`config.mk`:
```
export PLATFORM = ihp-sg13g2
export DESIGN_NAME = module_dequant_1x8
export DESIGN_NICKNAME = d
export VERILOG_FILES = /design/src/rtl/quant_pkg.sv /design/src/rtl/module_dequant_lane.sv /design/src/rtl/module_dequant_1x8.sv
export SDC_FILE = /design/constraint.sdc
export NUM_CORES = 2
export LEC_CHECK = 0
export BUFFER_PORTS_ARGS = -buffer_cell sg13g2_buf_2
export CORE_AREA = 35 35 542 545
export DETAILED_ROUTE_END_ITERATION = 6
export DIE_AREA = 0 0 577 580
export GPL_ROUTABILITY_DRIVEN = 0
export GPL_TIMING_DRIVEN = 0
export HOLD_SLACK_MARGIN = 0.12
export SETUP_SLACK_MARGIN = 0.3
export SLEW_MARGIN = 20
export SYNTH_ARGS = -nofsm -noshare
export SYNTH_HDL_FRONTEND = slang
export SYNTH_SLANG_ARGS = --single-unit
```
`constraint.sdc`:
```
create_clock -name clk -period 4.3 [get_ports clk]
set_input_delay 0.43 -clock clk [delete_from_list [all_inputs] [get_ports clk]]
set_output_delay 0.43 -clock clk [all_outputs]
set_load 0.02 [all_outputs]
```
`src/rtl/quant_pkg.sv`:
```
// Shared constants and the accumulator saturation helper for the 1x8 dequantizer.
package quant_pkg;

  localparam int LANES   = 8;
  localparam int Q_W     = 4;
  localparam int ACC_W   = 15;
  localparam int SCALE_W = 16;
  localparam int SHIFT_W = 4;
  localparam int DIFF_W  = 5;
  localparam int PROD_W  = 21;
  localparam int RND_W   = 22;
  localparam int ACC_MAX = 16383;
  localparam int ACC_MIN = -16384;

  localparam logic signed [RND_W-1:0] RND_MAX = 22'sd16383;
  localparam logic signed [RND_W-1:0] RND_MIN = -22'sd16384;

  // Returns {sat_flag, acc}; the flag is set whenever the value had to be clamped.
  function automatic logic [ACC_W:0] sat_acc(input logic signed [RND_W-1:0] value);
    logic [ACC_W:0] res;
    if (value > RND_MAX) begin
      res = {1'b1, 15'h3FFF};
    end else if (value < RND_MIN) begin
      res = {1'b1, 15'h4000};
    end else begin
      res = {1'b0, value[ACC_W-1:0]};
    end
    return res;
  endfunction

endpackage

```
`src/rtl/module_dequant_lane.sv`:
```
// One dequantizer lane: stage 1 removes the zero point, stage 2 scales, rounds and saturates.
module module_dequant_lane
  import quant_pkg::*;
(
  input  logic                      clk,
  input  logic                      rst_n,
  input  logic                      s1_en,
  input  logic                      s2_en,
  input  logic [Q_W-1:0]            q,
  input  logic [Q_W-1:0]            zero_point,
  input  logic signed [SCALE_W-1:0] s1_scale,
  input  logic [SHIFT_W-1:0]        s1_shift,
  output logic [ACC_W-1:0]          acc,
  output logic                      sat
);

  logic signed [DIFF_W-1:0] diff_d, diff_q;
  logic [ACC_W-1:0]         acc_d, acc_q;
  logic                     sat_d, sat_q;
  logic signed [PROD_W-1:0] prod;
  logic signed [RND_W-1:0]  wide, bias, rnd;
  logic [ACC_W:0]           sat_res;

  // Next-state datapath for both stages; the 22-bit width keeps the rounding add from overflowing.
  always_comb begin
    diff_d = diff_q;
    if (s1_en) begin
      diff_d = {1'b0, q} - {1'b0, zero_point};
    end else begin
      diff_d = diff_q;
    end

    prod = $signed({{(PROD_W-DIFF_W){diff_q[DIFF_W-1]}}, diff_q})
         * $signed({{(PROD_W-SCALE_W){s1_scale[SCALE_W-1]}}, s1_scale});
    wide = {prod[PROD_W-1], prod};
    if (s1_shift != 4'd0) begin
      bias = 22'sd1 <<< (s1_shift - 4'd1);
      rnd  = (wide + bias) >>> s1_shift;
    end else begin
      bias = '0;
      rnd  = wide;
    end
    sat_res = sat_acc(rnd);

    acc_d = acc_q;
    sat_d = sat_q;
    if (s2_en) begin
      {sat_d, acc_d} = sat_res;
    end else begin
      acc_d = acc_q;
      sat_d = sat_q;
    end
  end

  // Lane pipeline registers.
  always_ff @(posedge clk or negedge rst_n) begin
    if (!rst_n) begin
      diff_q <= '0;
      acc_q  <= '0;
      sat_q  <= 1'b0;
    end else begin
      diff_q <= diff_d;
      acc_q  <= acc_d;
      sat_q  <= sat_d;
    end
  end

  assign acc = acc_q;
  assign sat = sat_q;

endmodule

```
`src/rtl/module_dequant_1x8.sv`:
```
// Eight-lane 4-bit to 15-bit dequantizer: two-stage valid/ready pipeline with a sticky saturation counter.
module module_dequant_1x8
  import quant_pkg::*;
(
  input  logic                      clk,
  input  logic                      rst_n,
  input  logic signed [SCALE_W-1:0] scale,
  input  logic [SHIFT_W-1:0]        shift,
  input  logic [Q_W-1:0]            zero_point,
  input  logic                      in_valid,
  output logic                      in_ready,
  input  logic [LANES*Q_W-1:0]      in_q,
  output logic                      out_valid,
  input  logic                      out_ready,
  output logic [LANES*ACC_W-1:0]    out_acc,
  output logic [LANES-1:0]          out_sat,
  input  logic                      sat_clear,
  output logic [15:0]               sat_count
);

  logic                      s1_valid_d, s1_valid_q;
  logic                      s2_valid_d, s2_valid_q;
  logic signed [SCALE_W-1:0] scale_d, scale_q;
  logic [SHIFT_W-1:0]        shift_d, shift_q;
  logic [15:0]               sat_count_d, sat_count_q;
  logic                      s2_ready, s1_en, s2_en, out_fire;

  // A stage may load when it is empty or its occupant leaves this cycle.
  assign s2_ready = !s2_valid_q || out_ready;
  assign in_ready = !s1_valid_q || s2_ready;
  assign s1_en    = in_valid && in_ready;
  assign s2_en    = s1_valid_q && s2_ready;
  assign out_fire = s2_valid_q && out_ready;

  // Control next-state: occupancy, per-beat config capture and the saturation counter.
  always_comb begin
    s1_valid_d  = in_ready ? in_valid : s1_valid_q;
    s2_valid_d  = s2_ready ? s1_valid_q : s2_valid_q;
    scale_d     = scale_q;
    shift_d     = shift_q;
    sat_count_d = sat_count_q;
    if (s1_en) begin
      scale_d = scale;
      shift_d = shift;
    end else begin
      scale_d = scale_q;
      shift_d = shift_q;
    end
    if (sat_clear) begin
      sat_count_d = 16'h0000;
    end else if (out_fire && (|out_sat) && (sat_count_q != 16'hFFFF)) begin
      sat_count_d = sat_count_q + 16'd1;
    end else begin
      sat_count_d = sat_count_q;
    end
  end

  // Control registers.
  always_ff @(posedge clk or negedge rst_n) begin
    if (!rst_n) begin
      s1_valid_q  <= 1'b0;
      s2_valid_q  <= 1'b0;
      scale_q     <= '0;
      shift_q     <= '0;
      sat_count_q <= '0;
    end else begin
      s1_valid_q  <= s1_valid_d;
      s2_valid_q  <= s2_valid_d;
      scale_q     <= scale_d;
      shift_q     <= shift_d;
      sat_count_q <= sat_count_d;
    end
  end

  for (genvar i = 0; i < LANES; i++) begin : g_lane
    module_dequant_lane u_lane (
      .clk        (clk),
      .rst_n      (rst_n),
      .s1_en      (s1_en),
      .s2_en      (s2_en),
      .q          (in_q[i*Q_W +: Q_W]),
      .zero_point (zero_point),
      .s1_scale   (scale_q),
      .s1_shift   (shift_q),
      .acc        (out_acc[i*ACC_W +: ACC_W]),
      .sat        (out_sat[i])
    );
  end

  assign out_valid = s2_valid_q;
  assign sat_count = sat_count_q;

endmodule

```
`ihp-sg13g2_excerpts/config.mk`:
```
# From ihp-sg13g2/config.mk (excerpt)
# The design's config.mk overrides what is set with ?=.
export DONT_USE_CELLS += \
sg13g2_lgcp_1 \
sg13g2_sighold \
sg13g2_slgcp_1 \
sg13g2_dfrbp_2
export IO_PLACER_V ?= Metal2
export IO_PLACER_H ?= Metal3
export MIN_ROUTING_LAYER    ?= Metal2
export MAX_ROUTING_LAYER    ?= Metal5
```
`ihp-sg13g2_excerpts/tech.lef`:
```
# From ihp-sg13g2/lef/sg13g2_tech.lef (excerpt)
LAYER Metal2
  TYPE ROUTING ;
  DIRECTION VERTICAL ;
  PITCH 0.48 ;
  WIDTH 0.20 ;
END Metal2
LAYER Metal3
  TYPE ROUTING ;
  DIRECTION HORIZONTAL ;
  PITCH 0.42 ;
  WIDTH 0.20 ;
END Metal3
LAYER Metal4
  TYPE ROUTING ;
  DIRECTION VERTICAL ;
  PITCH 0.48 ;
  WIDTH 0.20 ;
END Metal4
LAYER Metal5
  TYPE ROUTING ;
  DIRECTION HORIZONTAL ;
  PITCH 0.42 ;
  WIDTH 0.20 ;
END Metal5
# From ihp-sg13g2/lef/sg13g2_stdcell.lef (excerpt)
SITE CoreSite
  CLASS CORE ;
  SIZE 0.48 BY 3.78 ;
END CoreSite
```
`ihp-sg13g2_excerpts/setRC.tcl`:
```
# From ihp-sg13g2/setRC.tcl (excerpt)
# Resistance in kohm and capacitance in pF, per um of wire. Final timing uses extracted values instead.
set_layer_rc -layer Metal2 -resistance 2.53519E-03 -capacitance 1.69121E-04
set_layer_rc -layer Metal3 -resistance 1.54329E-03 -capacitance 1.82832E-04
set_layer_rc -layer Metal4 -resistance 6.31424E-04 -capacitance 1.66454E-04
set_layer_rc -layer Metal5 -resistance 6.84051E-04 -capacitance 8.57431E-05
set_wire_rc -signal -resistance 2.07259E-03 -capacitance 1.73072E-04
set_wire_rc -clock -resistance 2.48603E-03 -capacitance 1.44812E-04
```
`ihp-sg13g2_excerpts/cells.lib`:
```
/* Parts of the Liberty data used for synthesis and timing (excerpt, values as in the source).
   Cells: for some kinds of gate, the type with the most instances after synthesis. Some cells of
   the worst setup path after synthesis are included. Delay tables are given for some arcs of that
   path. The other tables are samples, cut to their first index points. Other cells, attributes and
   tables are omitted. */
/* ihp-sg13g2/lib/sg13g2_stdcell_typ_1p20V_25C.lib */
library (sg13g2_stdcell_typ_1p20V_25C) {
  delay_model : table_lookup;
  capacitive_load_unit (1,pf);
  leakage_power_unit : "1pW";
  time_unit : "1ns";
  voltage_unit : "1V";
  nom_temperature : 25;
  nom_voltage : 1.2;
  operating_conditions (sg13g2_stdcell_typ_1p20V_25C) {
    process : 1;
    temperature : 25;
    voltage : 1.2;
  }
  power_lut_template (POWER_7x7ds1) {
    variable_1 : input_transition_time;
    variable_2 : total_output_net_capacitance;
  }
  lu_table_template (TIMING_DELAY_7x7ds1) {
    variable_1 : input_net_transition;
    variable_2 : total_output_net_capacitance;
  }
  cell (sg13g2_a21oi_1) {
    area : 9.072;
    pin (Y) {
      direction : "output";
      function : "!((A1*A2)+B1)";
      timing () {
        related_pin : "A1";
        timing_sense : negative_unate;
        timing_type : combinational;
        cell_fall (TIMING_DELAY_7x7ds1) {
          index_1 ("0.0186, 0.0966, 0.174, 0.3294, 0.6408, 1.263, 2.5074");
          index_2 ("0.001, 0.0234, 0.039, 0.0648, 0.108, 0.18, 0.3");
          values ( \
            "0.0394872, 0.134277, 0.198303, 0.303911, 0.480465, 0.77393, 1.26324", \
            "0.0686326, 0.176287, 0.240891, 0.346468, 0.522885, 0.816986, 1.30587", \
            "0.0868663, 0.213236, 0.281434, 0.38842, 0.564757, 0.85844, 1.34795", \
            "0.112125, 0.271752, 0.351187, 0.467424, 0.647851, 0.941855, 1.43065", \
            "0.147382, 0.359059, 0.459309, 0.598676, 0.801644, 1.10879, 1.59943", \
            "0.194549, 0.483526, 0.615471, 0.796653, 1.04631, 1.40214, 1.92879", \
            "0.256659, 0.649864, 0.832757, 1.07519, 1.40579, 1.85542, 2.48437" \
          );
        }
      }
    }
    pin (A1) {
      direction : "input";
      capacitance : 0.00301392;
    }
    pin (A2) {
      direction : "input";
      capacitance : 0.00304949;
    }
    pin (B1) {
      direction : "input";
      capacitance : 0.00287829;
    }
  }
  cell (sg13g2_buf_2) {
    area : 9.072;
    pin (X) {
      direction : "output";
      function : "A";
      timing () {
        related_pin : "A";
        timing_sense : positive_unate;
        timing_type : combinational;
        cell_fall (TIMING_DELAY_7x7ds1) {
          index_1 ("0.0186, 0.0966, 0.174, 0.3294, 0.6408, 1.263, 2.5074");
          index_2 ("0.001, 0.0468, 0.078, 0.1296, 0.216, 0.36, 0.6");
          values ( \
            "0.0610477, 0.122568, 0.157706, 0.215185, 0.311077, 0.470558, 0.736255", \
            "0.0973287, 0.160149, 0.195372, 0.252816, 0.348678, 0.508213, 0.773823", \
            "0.121182, 0.185907, 0.221283, 0.278717, 0.374545, 0.533945, 0.799671", \
            "0.154834, 0.224317, 0.259635, 0.317004, 0.4127, 0.572011, 0.837483", \
            "0.200369, 0.278554, 0.314848, 0.371552, 0.466412, 0.625818, 0.890958", \
            "0.25536, 0.348347, 0.386094, 0.442896, 0.537948, 0.696205, 0.961124", \
            "0.323575, 0.436744, 0.478766, 0.539276, 0.635419, 0.794093, 1.05872" \
          );
        }
      }
    }
    pin (A) {
      direction : "input";
      capacitance : 0.00261926;
    }
  }
  cell (sg13g2_nand2_1) {
    area : 7.2576;
    cell_leakage_power : 81.2456;
    pin (Y) {
      direction : "output";
      function : "!(A*B)";
      internal_power () {
        related_pin : "B";
        rise_power (POWER_7x7ds1) {
          index_1 ("0.0186, 0.0966, 0.174");
          index_2 ("0.001, 0.0234, 0.039");
          values ( \
            "0.00191815, 0.00206323, 0.00203896", \
            "0.00176814, 0.00192937, 0.00193448", \
            "0.00188254, 0.00186873, 0.00190522" \
          );
        }
      }
    }
    pin (A) {
      direction : "input";
      capacitance : 0.00288593;
    }
    pin (B) {
      direction : "input";
      capacitance : 0.00297812;
    }
  }
  cell (sg13g2_nor2_1) {
    area : 7.2576;
    cell_leakage_power : 82.9235;
    pin (Y) {
      direction : "output";
      function : "!(A+B)";
    }
    pin (A) {
      direction : "input";
      capacitance : 0.00304068;
    }
    pin (B) {
      direction : "input";
      capacitance : 0.00291906;
    }
  }
  cell (sg13g2_o21ai_1) {
    area : 9.072;
    cell_leakage_power : 126.64;
    pin (Y) {
      direction : "output";
      function : "!((A1+A2)*B1)";
      internal_power () {
        related_pin : "B1";
        rise_power (POWER_7x7ds1) {
          index_1 ("0.0186, 0.0966, 0.174");
          index_2 ("0.001, 0.0234");
          values ( \
            "0.00172614, 0.00224959", \
            "0.00156982, 0.00200902", \
            "0.00172095, 0.00186158" \
          );
        }
      }
    }
    pin (A1) {
      direction : "input";
      capacitance : 0.00337155;
    }
    pin (A2) {
      direction : "input";
      capacitance : 0.0033406;
    }
    pin (B1) {
      direction : "input";
      capacitance : 0.00320963;
    }
  }
  cell (sg13g2_xnor2_1) {
    area : 14.5152;
    pin (Y) {
      direction : "output";
      function : "!(A^B)";
      timing () {
        related_pin : "B";
        timing_sense : non_unate;
        timing_type : combinational;
        cell_rise (TIMING_DELAY_7x7ds1) {
          index_1 ("0.0186, 0.0966, 0.174, 0.3294, 0.6408, 1.263, 2.5074");
          index_2 ("0.001, 0.0234, 0.039, 0.0648, 0.108, 0.18, 0.3");
          values ( \
            "0.04714, 0.18021, 0.270233, 0.418857, 0.667403, 1.08137, 1.77114", \
            "0.0754391, 0.216223, 0.306536, 0.455278, 0.70431, 1.11826, 1.80917", \
            "0.0931871, 0.250497, 0.341779, 0.490536, 0.739384, 1.15429, 1.84316", \
            "0.117208, 0.310498, 0.410206, 0.56315, 0.812356, 1.22616, 1.91621", \
            "0.149833, 0.402467, 0.524303, 0.697577, 0.959387, 1.37655, 2.06584", \
            "0.191337, 0.52849, 0.685582, 0.903255, 1.20989, 1.66133, 2.36013", \
            "0.243792, 0.692733, 0.905899, 1.19166, 1.58563, 2.13011, 2.91259" \
          );
        }
      }
    }
    pin (A) {
      direction : "input";
      capacitance : 0.00562179;
    }
    pin (B) {
      direction : "input";
      capacitance : 0.00508831;
    }
  }
}
```
Yosys cells after proc, flatten, opt, wreduce, memory -nomap -nowiden. Index checks and enable logic that the tools add are counted. Widths: inputs -> output; s select.

Register bits: 206. Input port bits: 61. Output and inout bits: 146. Logic and storage cells: 119.

Add/subtract/negate cells: 18. $mul: 8. Order comparisons: 16. Equality and inequality tests: 1. Shifts and indexed selects: 9. Muxes and demuxes: 26. Reductions and logical operators: 12.

Operator list (number): $mux 16 (18); $add 21x22->22 (8); $gt 22x15->1 const B (8); $lt 22x15->1 const B (8); $mux 22 (8); $sshr 22x4->22 (8); $mul 5x16->21 (8); $sub 4x4->5 (8); $sshl 2x4->22 const A (1); $add 16x1->16 const B (1); $ne 16x16->1 const B (1); $reduce_or 8->1 (1); $logic_and 1x1->1 (5); $reduce_bool 4->1 (1); $sub 4x1->4 const B (1); $logic_not 1->1 (2); $logic_or 1x1->1 (2); $reduce_bool 2->1 (1).

Longest topological paths before layout.
Word-level depth: 8. Mapped depth: 43. Mapped depth without buffers: 26.

By module. From an unflattened synthesis, not the netlist that was laid out.

Cell total of the unflattened synthesis: 10139. Area total of the unflattened synthesis: 111350.9 um^2.

Modules (own cells, without submodules): module_dequant_lane (times used 8, cells an instance 1249, area each 13530.1 um^2, sequential area each 1028.8 um^2); module_dequant_1x8 (times used 1, cells an instance 147, area each 3109.9 um^2, sequential area each 1861.6 um^2).

Least setup slack after synthesis. OpenSTA, ideal clock, no wires.

Path kind: reg-to-reg. From: register scale_q[1]. To: register g_lane[6].u_lane.acc_q[12]. Arrival time: 4305 ps. Required time: 4181 ps. Path slack: -124 ps. Stages on the path, launching flop included: 37. Buffers on the path: 10. Period minus slack after synthesis: 4424 ps. Path through: dfrbpq_1 buf_8 nand2b_2 xor2_1 xor2_1 nor3_2 buf_4 mux2_1 nand3_1 nor4_2 xnor2_1 a221oi_1 nor4_2 xnor2_1 xnor2_1 a221oi_1 buf_4 o21ai_1 buf_4 a221oi_1 buf_4 a21oi_2 a221oi_1 buf_4 and3_2 buf_8 o21ai_1 a221oi_1 buf_4 a221oi_1 buf_2 o21ai_1 a21oi_2 buf_8 a21oi_2 a21oi_1 a21o_1.

Word-level cells in the longest chain between the ends: 7. Elaborated cells on any way between the ends: 8.

Ends and longest elaborated chain: start: declaration (RTL line module_dequant_1x8.sv:23) `logic signed [SCALE_W-1:0] scale_d, scale_q;`; start signal: assignment (RTL line module_dequant_1x8.sv:69) `scale_q <= scale_d;`; $mul 5x16->21 (*) (RTL line module_dequant_lane.sv:34) `* $signed({{(PROD_W-SCALE_W){s1_scale[SCALE_W-1]}}, s1_scale});`; $add 21x22->22 (RTL line module_dequant_lane.sv:38) `rnd = (wide + bias) >>> s1_shift;`; $sshr 22x4->22 (RTL line module_dequant_lane.sv:38); $mux 22 (*) (RTL line module_dequant_lane.sv:36) `if (s1_shift != 4'd0) begin`; $lt 22x15->1 (RTL line quant_pkg.sv:23) `end else if (value < RND_MIN) begin`; $mux 16 (RTL line quant_pkg.sv:23); $mux 16 (*) (RTL line quant_pkg.sv:21) `if (value > RND_MAX) begin`; end signal: assignment (RTL line module_dequant_lane.sv:59) `acc_q <= '0;`; end signal: assignment (RTL line module_dequant_lane.sv:63) `acc_q <= acc_d;`; end: declaration (RTL line module_dequant_lane.sv:18) `logic [ACC_W-1:0] acc_d, acc_q;`.

Mark *: on every way between the ends. The rest lies on a longest branch, timed or not. A chain may end at the register's enable or synchronous reset.

Worst setup path after layout.
From: register scale_q[1]. To: register g_lane[6].u_lane.acc_q[10].

Same word-level chain as after synthesis.

The excerpt's cells in the synthesized netlist.
Instances and area: nand2_1 (number 1474, area of all instances 10697.7 um^2); o21ai_1 (number 1029, area of all instances 9335.1 um^2); nor2_1 (number 830, area of all instances 6023.8 um^2); xnor2_1 (number 766, area of all instances 11118.6 um^2); a21oi_1 (number 687, area of all instances 6232.5 um^2); buf_2 (number 307, area of all instances 2785.1 um^2); types not in the excerpt (38) (number 4381, area of all instances 56028.8 um^2); all cells (number 9474, area of all instances 102221.6 um^2).

Cell delays on the worst setup path before layout. OpenSTA, ideal clock, no wires.

Path kind: reg-to-reg. Clock arrival at the launching flip-flop: 0.0000 ns.

Arc by arc: dfrbpq_1 (arc CLK -> Q, edge in and out rise -> rise, input transition 0.0000 ns, fanout 1, output load 0.0087 pF, cell delay 0.1698 ns, arrival at the output 0.1698 ns); buf_8 (arc A -> X, edge in and out rise -> rise, input transition 0.0467 ns, fanout 9, output load 0.0401 pF, cell delay 0.0849 ns, arrival at the output 0.2547 ns); nand2b_2 (arc A_N -> Y, edge in and out rise -> rise, input transition 0.0344 ns, fanout 3, output load 0.0118 pF, cell delay 0.0921 ns, arrival at the output 0.3468 ns); xor2_1 (arc B -> X, edge in and out rise -> rise, input transition 0.0423 ns, fanout 2, output load 0.0103 pF, cell delay 0.1381 ns, arrival at the output 0.4849 ns); xor2_1 (arc B -> X, edge in and out rise -> rise, input transition 0.1140 ns, fanout 5, output load 0.0212 pF, cell delay 0.2287 ns, arrival at the output 0.7136 ns); nor3_2 (arc B -> Y, edge in and out rise -> fall, input transition 0.2019 ns, fanout 1, output load 0.0036 pF, cell delay 0.0772 ns, arrival at the output 0.7908 ns); buf_4 (arc A -> X, edge in and out fall -> fall, input transition 0.0500 ns, fanout 7, output load 0.0225 pF, cell delay 0.0925 ns, arrival at the output 0.8833 ns); mux2_1 (arc S -> X, edge in and out fall -> rise, input transition 0.0330 ns, fanout 1, output load 0.0029 pF, cell delay 0.1276 ns, arrival at the output 1.0110 ns); nand3_1 (arc A -> Y, edge in and out rise -> fall, input transition 0.0326 ns, fanout 1, output load 0.0056 pF, cell delay 0.0772 ns, arrival at the output 1.0881 ns); nor4_2 (arc C -> Y, edge in and out fall -> rise, input transition 0.0735 ns, fanout 1, output load 0.0051 pF, cell delay 0.1330 ns, arrival at the output 1.2211 ns); xnor2_1 (arc B -> Y, edge in and out rise -> rise, input transition 0.1092 ns, fanout 4, output load 0.0174 pF, cell delay 0.1832 ns, arrival at the output 1.4043 ns); a221oi_1 (arc B1 -> Y, edge in and out rise -> fall, input transition 0.1784 ns, fanout 1, output load 0.0057 pF, cell delay 0.1243 ns, arrival at the output 1.5286 ns); [... 13 more ...]; buf_8 (arc A -> X, edge in and out rise -> rise, input transition 0.0474 ns, fanout 8, output load 0.0298 pF, cell delay 0.0812 ns, arrival at the output 3.3098 ns); o21ai_1 (arc A1 -> Y, edge in and out rise -> fall, input transition 0.0295 ns, fanout 1, output load 0.0029 pF, cell delay 0.0584 ns, arrival at the output 3.3682 ns); a221oi_1 (arc B1 -> Y, edge in and out fall -> rise, input transition 0.0399 ns, fanout 1, output load 0.0039 pF, cell delay 0.1285 ns, arrival at the output 3.4967 ns); buf_4 (arc A -> X, edge in and out rise -> rise, input transition 0.1192 ns, fanout 4, output load 0.0126 pF, cell delay 0.1309 ns, arrival at the output 3.6276 ns); a221oi_1 (arc A2 -> Y, edge in and out rise -> fall, input transition 0.0346 ns, fanout 1, output load 0.0026 pF, cell delay 0.0691 ns, arrival at the output 3.6967 ns); buf_2 (arc A -> X, edge in and out fall -> fall, input transition 0.0677 ns, fanout 3, output load 0.0092 pF, cell delay 0.0950 ns, arrival at the output 3.7917 ns); o21ai_1 (arc A1 -> Y, edge in and out fall -> rise, input transition 0.0291 ns, fanout 1, output load 0.0062 pF, cell delay 0.1070 ns, arrival at the output 3.8987 ns); a21oi_2 (arc A2 -> Y, edge in and out rise -> fall, input transition 0.1027 ns, fanout 1, output load 0.0084 pF, cell delay 0.0876 ns, arrival at the output 3.9863 ns); buf_8 (arc A -> X, edge in and out fall -> fall, input transition 0.0678 ns, fanout 10, output load 0.0432 pF, cell delay 0.1015 ns, arrival at the output 4.0878 ns); a21oi_2 (arc B1 -> Y, edge in and out fall -> rise, input transition 0.0331 ns, fanout 2, output load 0.0053 pF, cell delay 0.0580 ns, arrival at the output 4.1458 ns); a21oi_1 (arc A1 -> Y, edge in and out rise -> fall, input transition 0.0503 ns, fanout 1, output load 0.0026 pF, cell delay 0.0583 ns, arrival at the output 4.2041 ns); a21o_1 (arc B1 -> X, edge in and out fall -> fall, input transition 0.0422 ns, fanout 1, output load 0.0014 pF, cell delay 0.1012 ns, arrival at the output 4.3053 ns).

Arrival time: 4.3053 ns. Required time: 4.1809 ns. Path slack: -0.1244 ns.

==> flow_metrics.tcl <==
set metrics [dict create \
    overflow 0 \
    synth.area.top_cells "xnor2_1 11%, nand2_1 10%, dfrbpq_1 9.9%" \
    crit_path_max_incr_delay_ns 0.33 \
    fp-row-count 134 \
    port_buffers 201 \
    cts_tree "built" \
    core_area_um2 257000 \
    ant_nets 0 \
    cap_violations 0 \
    power.switching_mw 26.4 \
    wl_mm 454 \
    regToRegStartpoint "scale_q[1]" \
    cp.required_ns 4.47 \
    fin_crit_sh 1.39 \
    synth_compound_area_frac 0.239 \
    gr-usage-all-layers 0.164 \
    crit_path_frequent_cell "buf_1" \
    drtIter0Drc 9585 \
    wl_per_cell_um 40.7 \
    first_global_vias 70500 \
    synth_warnings 1 \
    drv_fanout 1 \
    critPathKind "reg -> reg" \
    vdd_drop_max_uv 22500 \
    critPathBufInv 37 \
    netlist_area_um2 102000 \
    fin_skew_ns 0.0254 \
    p_comb_frac 0.884 \
    crit_path_end_kind "flop" \
    die_h_um 580 \
    hpwl_mm 375 \
    synth_cells 9474 \
    avgSynthCellArea_um2 10.8 \
    synth_comb_area_leader "simple AND/OR/NAND/NOR gates" \
    h-tree-depth 2 \
    period_minus_slack_ns 5.98 \
    leakagePower_nw 9060 \
    power_density_nw_per_um2 389 \
    swShare 0.552 \
    status "finished with violations" \
    hold_class "reg -> reg" \
    clkTransAtPathRegs_ns 0.03 \
    tightest_slew_ns 0.670 \
    ys_seq_area_frac 0.0987 \
    clkLatencyLatePin_ns 0.31 \
    syn_to_final_growth_pct 20.4 \
    synth_commonest_cells "1,474 x nand2_1, 1,029 x o21ai_1, 830 x nor2_1, 766 x xnor2_1, 756 x buf_1" \
    slew_viol_final 0 \
    min_from "g_lane[7].u_lane.acc[1]" \
    cp-start-kind "flop" \
    crit_start "scale_q[1]" \
    rsz0062_at_grt "yes" \
    p_total_mw 47.9 \
    ctsLongestPathBuffers 3 \
    hold_viol 0 \
    r2r_slack_ns -1.68 \
    grt_max_degree 9 \
    tns_ns -165.82 \
    io_pins 207 \
    initial_core_util 0.398 \
    synth_top_cell_by_area "xnor2_1" \
    cts_buffers 32 \
    nWellTaps 0 \
    path_max_fanout 5 \
    die_w_um 577 \
    holdWs_ns 0.281 \
    antenna_found_initial 2 \
    synth_most_common_cell "nand2_1" \
    p_clk_frac 0.038 \
    critical_path.top_delay_family "buffers and inverters" \
    p_int_mw 21.4 \
    clock-root-buffer "buf_16" \
    relSlewSlack 0.733 \
    dieArea_um2 335000 \
    synth_xor_area_frac 0.161 \
    drt-vias-per-instance 7.14 \
    critPathSlowestCell "xnor2_1" \
    post-route-worst-setup-slack_ns -1.68 \
    ys.flop_type "dfrbpq_1" \
    ys_types 44 \
    grt_pass1_wl_mm 605 \
    seq_power_share 0.078 \
    yosys.area.top_type_share 0.109 \
    yosys_register_bits 206 \
    drc 0 \
    max_freq_mhz 167 \
    drive_gt1_frac 0.153 \
    nNetsFinal 11202 \
    dr_total_vias 79624 \
    syn_nets 9535 \
    cp_data_arrival_time_ns 6.15 \
    clock-sinks 206 \
    violations "max-fanout violations, negative setup slack" \
    setup_viol 128 \
    fill_cells 15993 \
    drtPass1Iterations 7 \
    muxShareOfSynthArea 0.0385 \
    synthSimpleGateAreaFrac 0.320 \
]
-- power by group through the flow --
stage	registers [mW]	clock network [mW]	logic (mW)
after global routing	3.77	1.90	44.1
final	3.71	1.84	42.3
after global placement	3.73	0	33.3
after detailed placement	3.72	0	34.6
after floorplan	3.96	0	23.2
after CTS	3.71	1.82	38.4
-- repair_timing --
action	4_1_cts	5_1_grt
setup buffers	647	266
pin swaps	351	281
endpoints found under the setup margin	131	130
gates resized for setup	822	243
hold buffers	0	0
-- tightest hold or removal path, delay by kind of cell, from the launching register on --
family,cells,cell delay (ns)
flip-flops,1,0.17
AND/OR/NAND/NOR,1,0.04
AO/OA/AOI/OAI,1,0.04
-- logic make-up after synthesis --
group / after synthesis
flops: 206
mux: 195
xor+xnor: 1133
simple gates: 3925
compound gates: 2418
buf+inv: 1597
-- sequential cells by signal, indices dropped and copies added, names as in the netlist --
register,cells
g_lane.u_lane.acc,120
shift_q,4
g_lane.u_lane.sat,8
sat_count,16
scale_q,16
out_valid,1
g_lane.u_lane.diff_q,40
s1_valid_q,1
-- worst paths after layout --
kind,to,cells after the start
max,g_lane[6].u_lane.acc[10],59
min,g_lane[7].u_lane.acc[1],2
max reg2reg,g_lane[6].u_lane.acc[10],59
min reg2reg,g_lane[7].u_lane.acc[1],2
max in group asynchronous,g_lane[4].u_lane.diff_q[3],6
min in group asynchronous,g_lane[3].u_lane.acc[9],3
-- cells in the final DEF (no fill, tap or decap), types with 40 or more instances in the layout --
master    instances
nor2_1          785
buf_4           239
nand2_2          94
buf_2           737
a21oi_2         118
nand3_1         275
and3_1           73
and2_1          245
nor2_2           66
nand4_1          85
a22oi_1         236
buf_8           217
nand2b_1        256
a21o_1          243
o21ai_1        1029
a221oi_1        192
inv_1           252
buf_16          106
nor3_1          176
buf_1          1690
dfrbpq_1        204
xnor2_1         766
xor2_1          367
or3_1            59
nand3b_1         40
mux2_1          171
a21oi_1         594
or2_1           153
nor2b_1          81
nand2_1        1395
-- cell type report --
type,instances,area (um2),share of cell area
timing repair buffer,1633,16500,0.134
multi-input combinational,7671,79000,0.642
clock buffer,35,1570,0.0127
antenna,5,27.2,0.000221
clock inverter,1,7.26,0.0000590
buffer,1321,14300,0.116
inverter,276,1590,0.0129
sequential,206,10100,0.0820
-- metrics by stage --
| step | std cells | cell area (um2) | setup slack (ns) | utilization |
|---|---|---|---|---|
| after floorplan | 9474 | 103000 | -0.0414 | - |
| after global placement | 9675 | 105000 | -1.98 | 0.407 |
| after detailed placement | 10194 | 108000 | -3.47 | 0.422 |
| after CTS | 10877 | 120000 | -1.17 | 0.466 |
| after global routing | 11145 | 123000 | -1.86 | 0.479 |
| final | 11148 | 123000 | -1.68 | 0.479 |
-- layer usage --
metal   share of wire  track usage  up-vias  wire length (um)
Metal5          0.028      0.00972        -             12900
Metal4           0.20       0.0726     1014             92300
Metal3           0.42        0.259     7383            191000
Metal2           0.35        0.328    36310            158000
Metal1              -            -    34917                 -
Power figures use the tool's default switching activity.
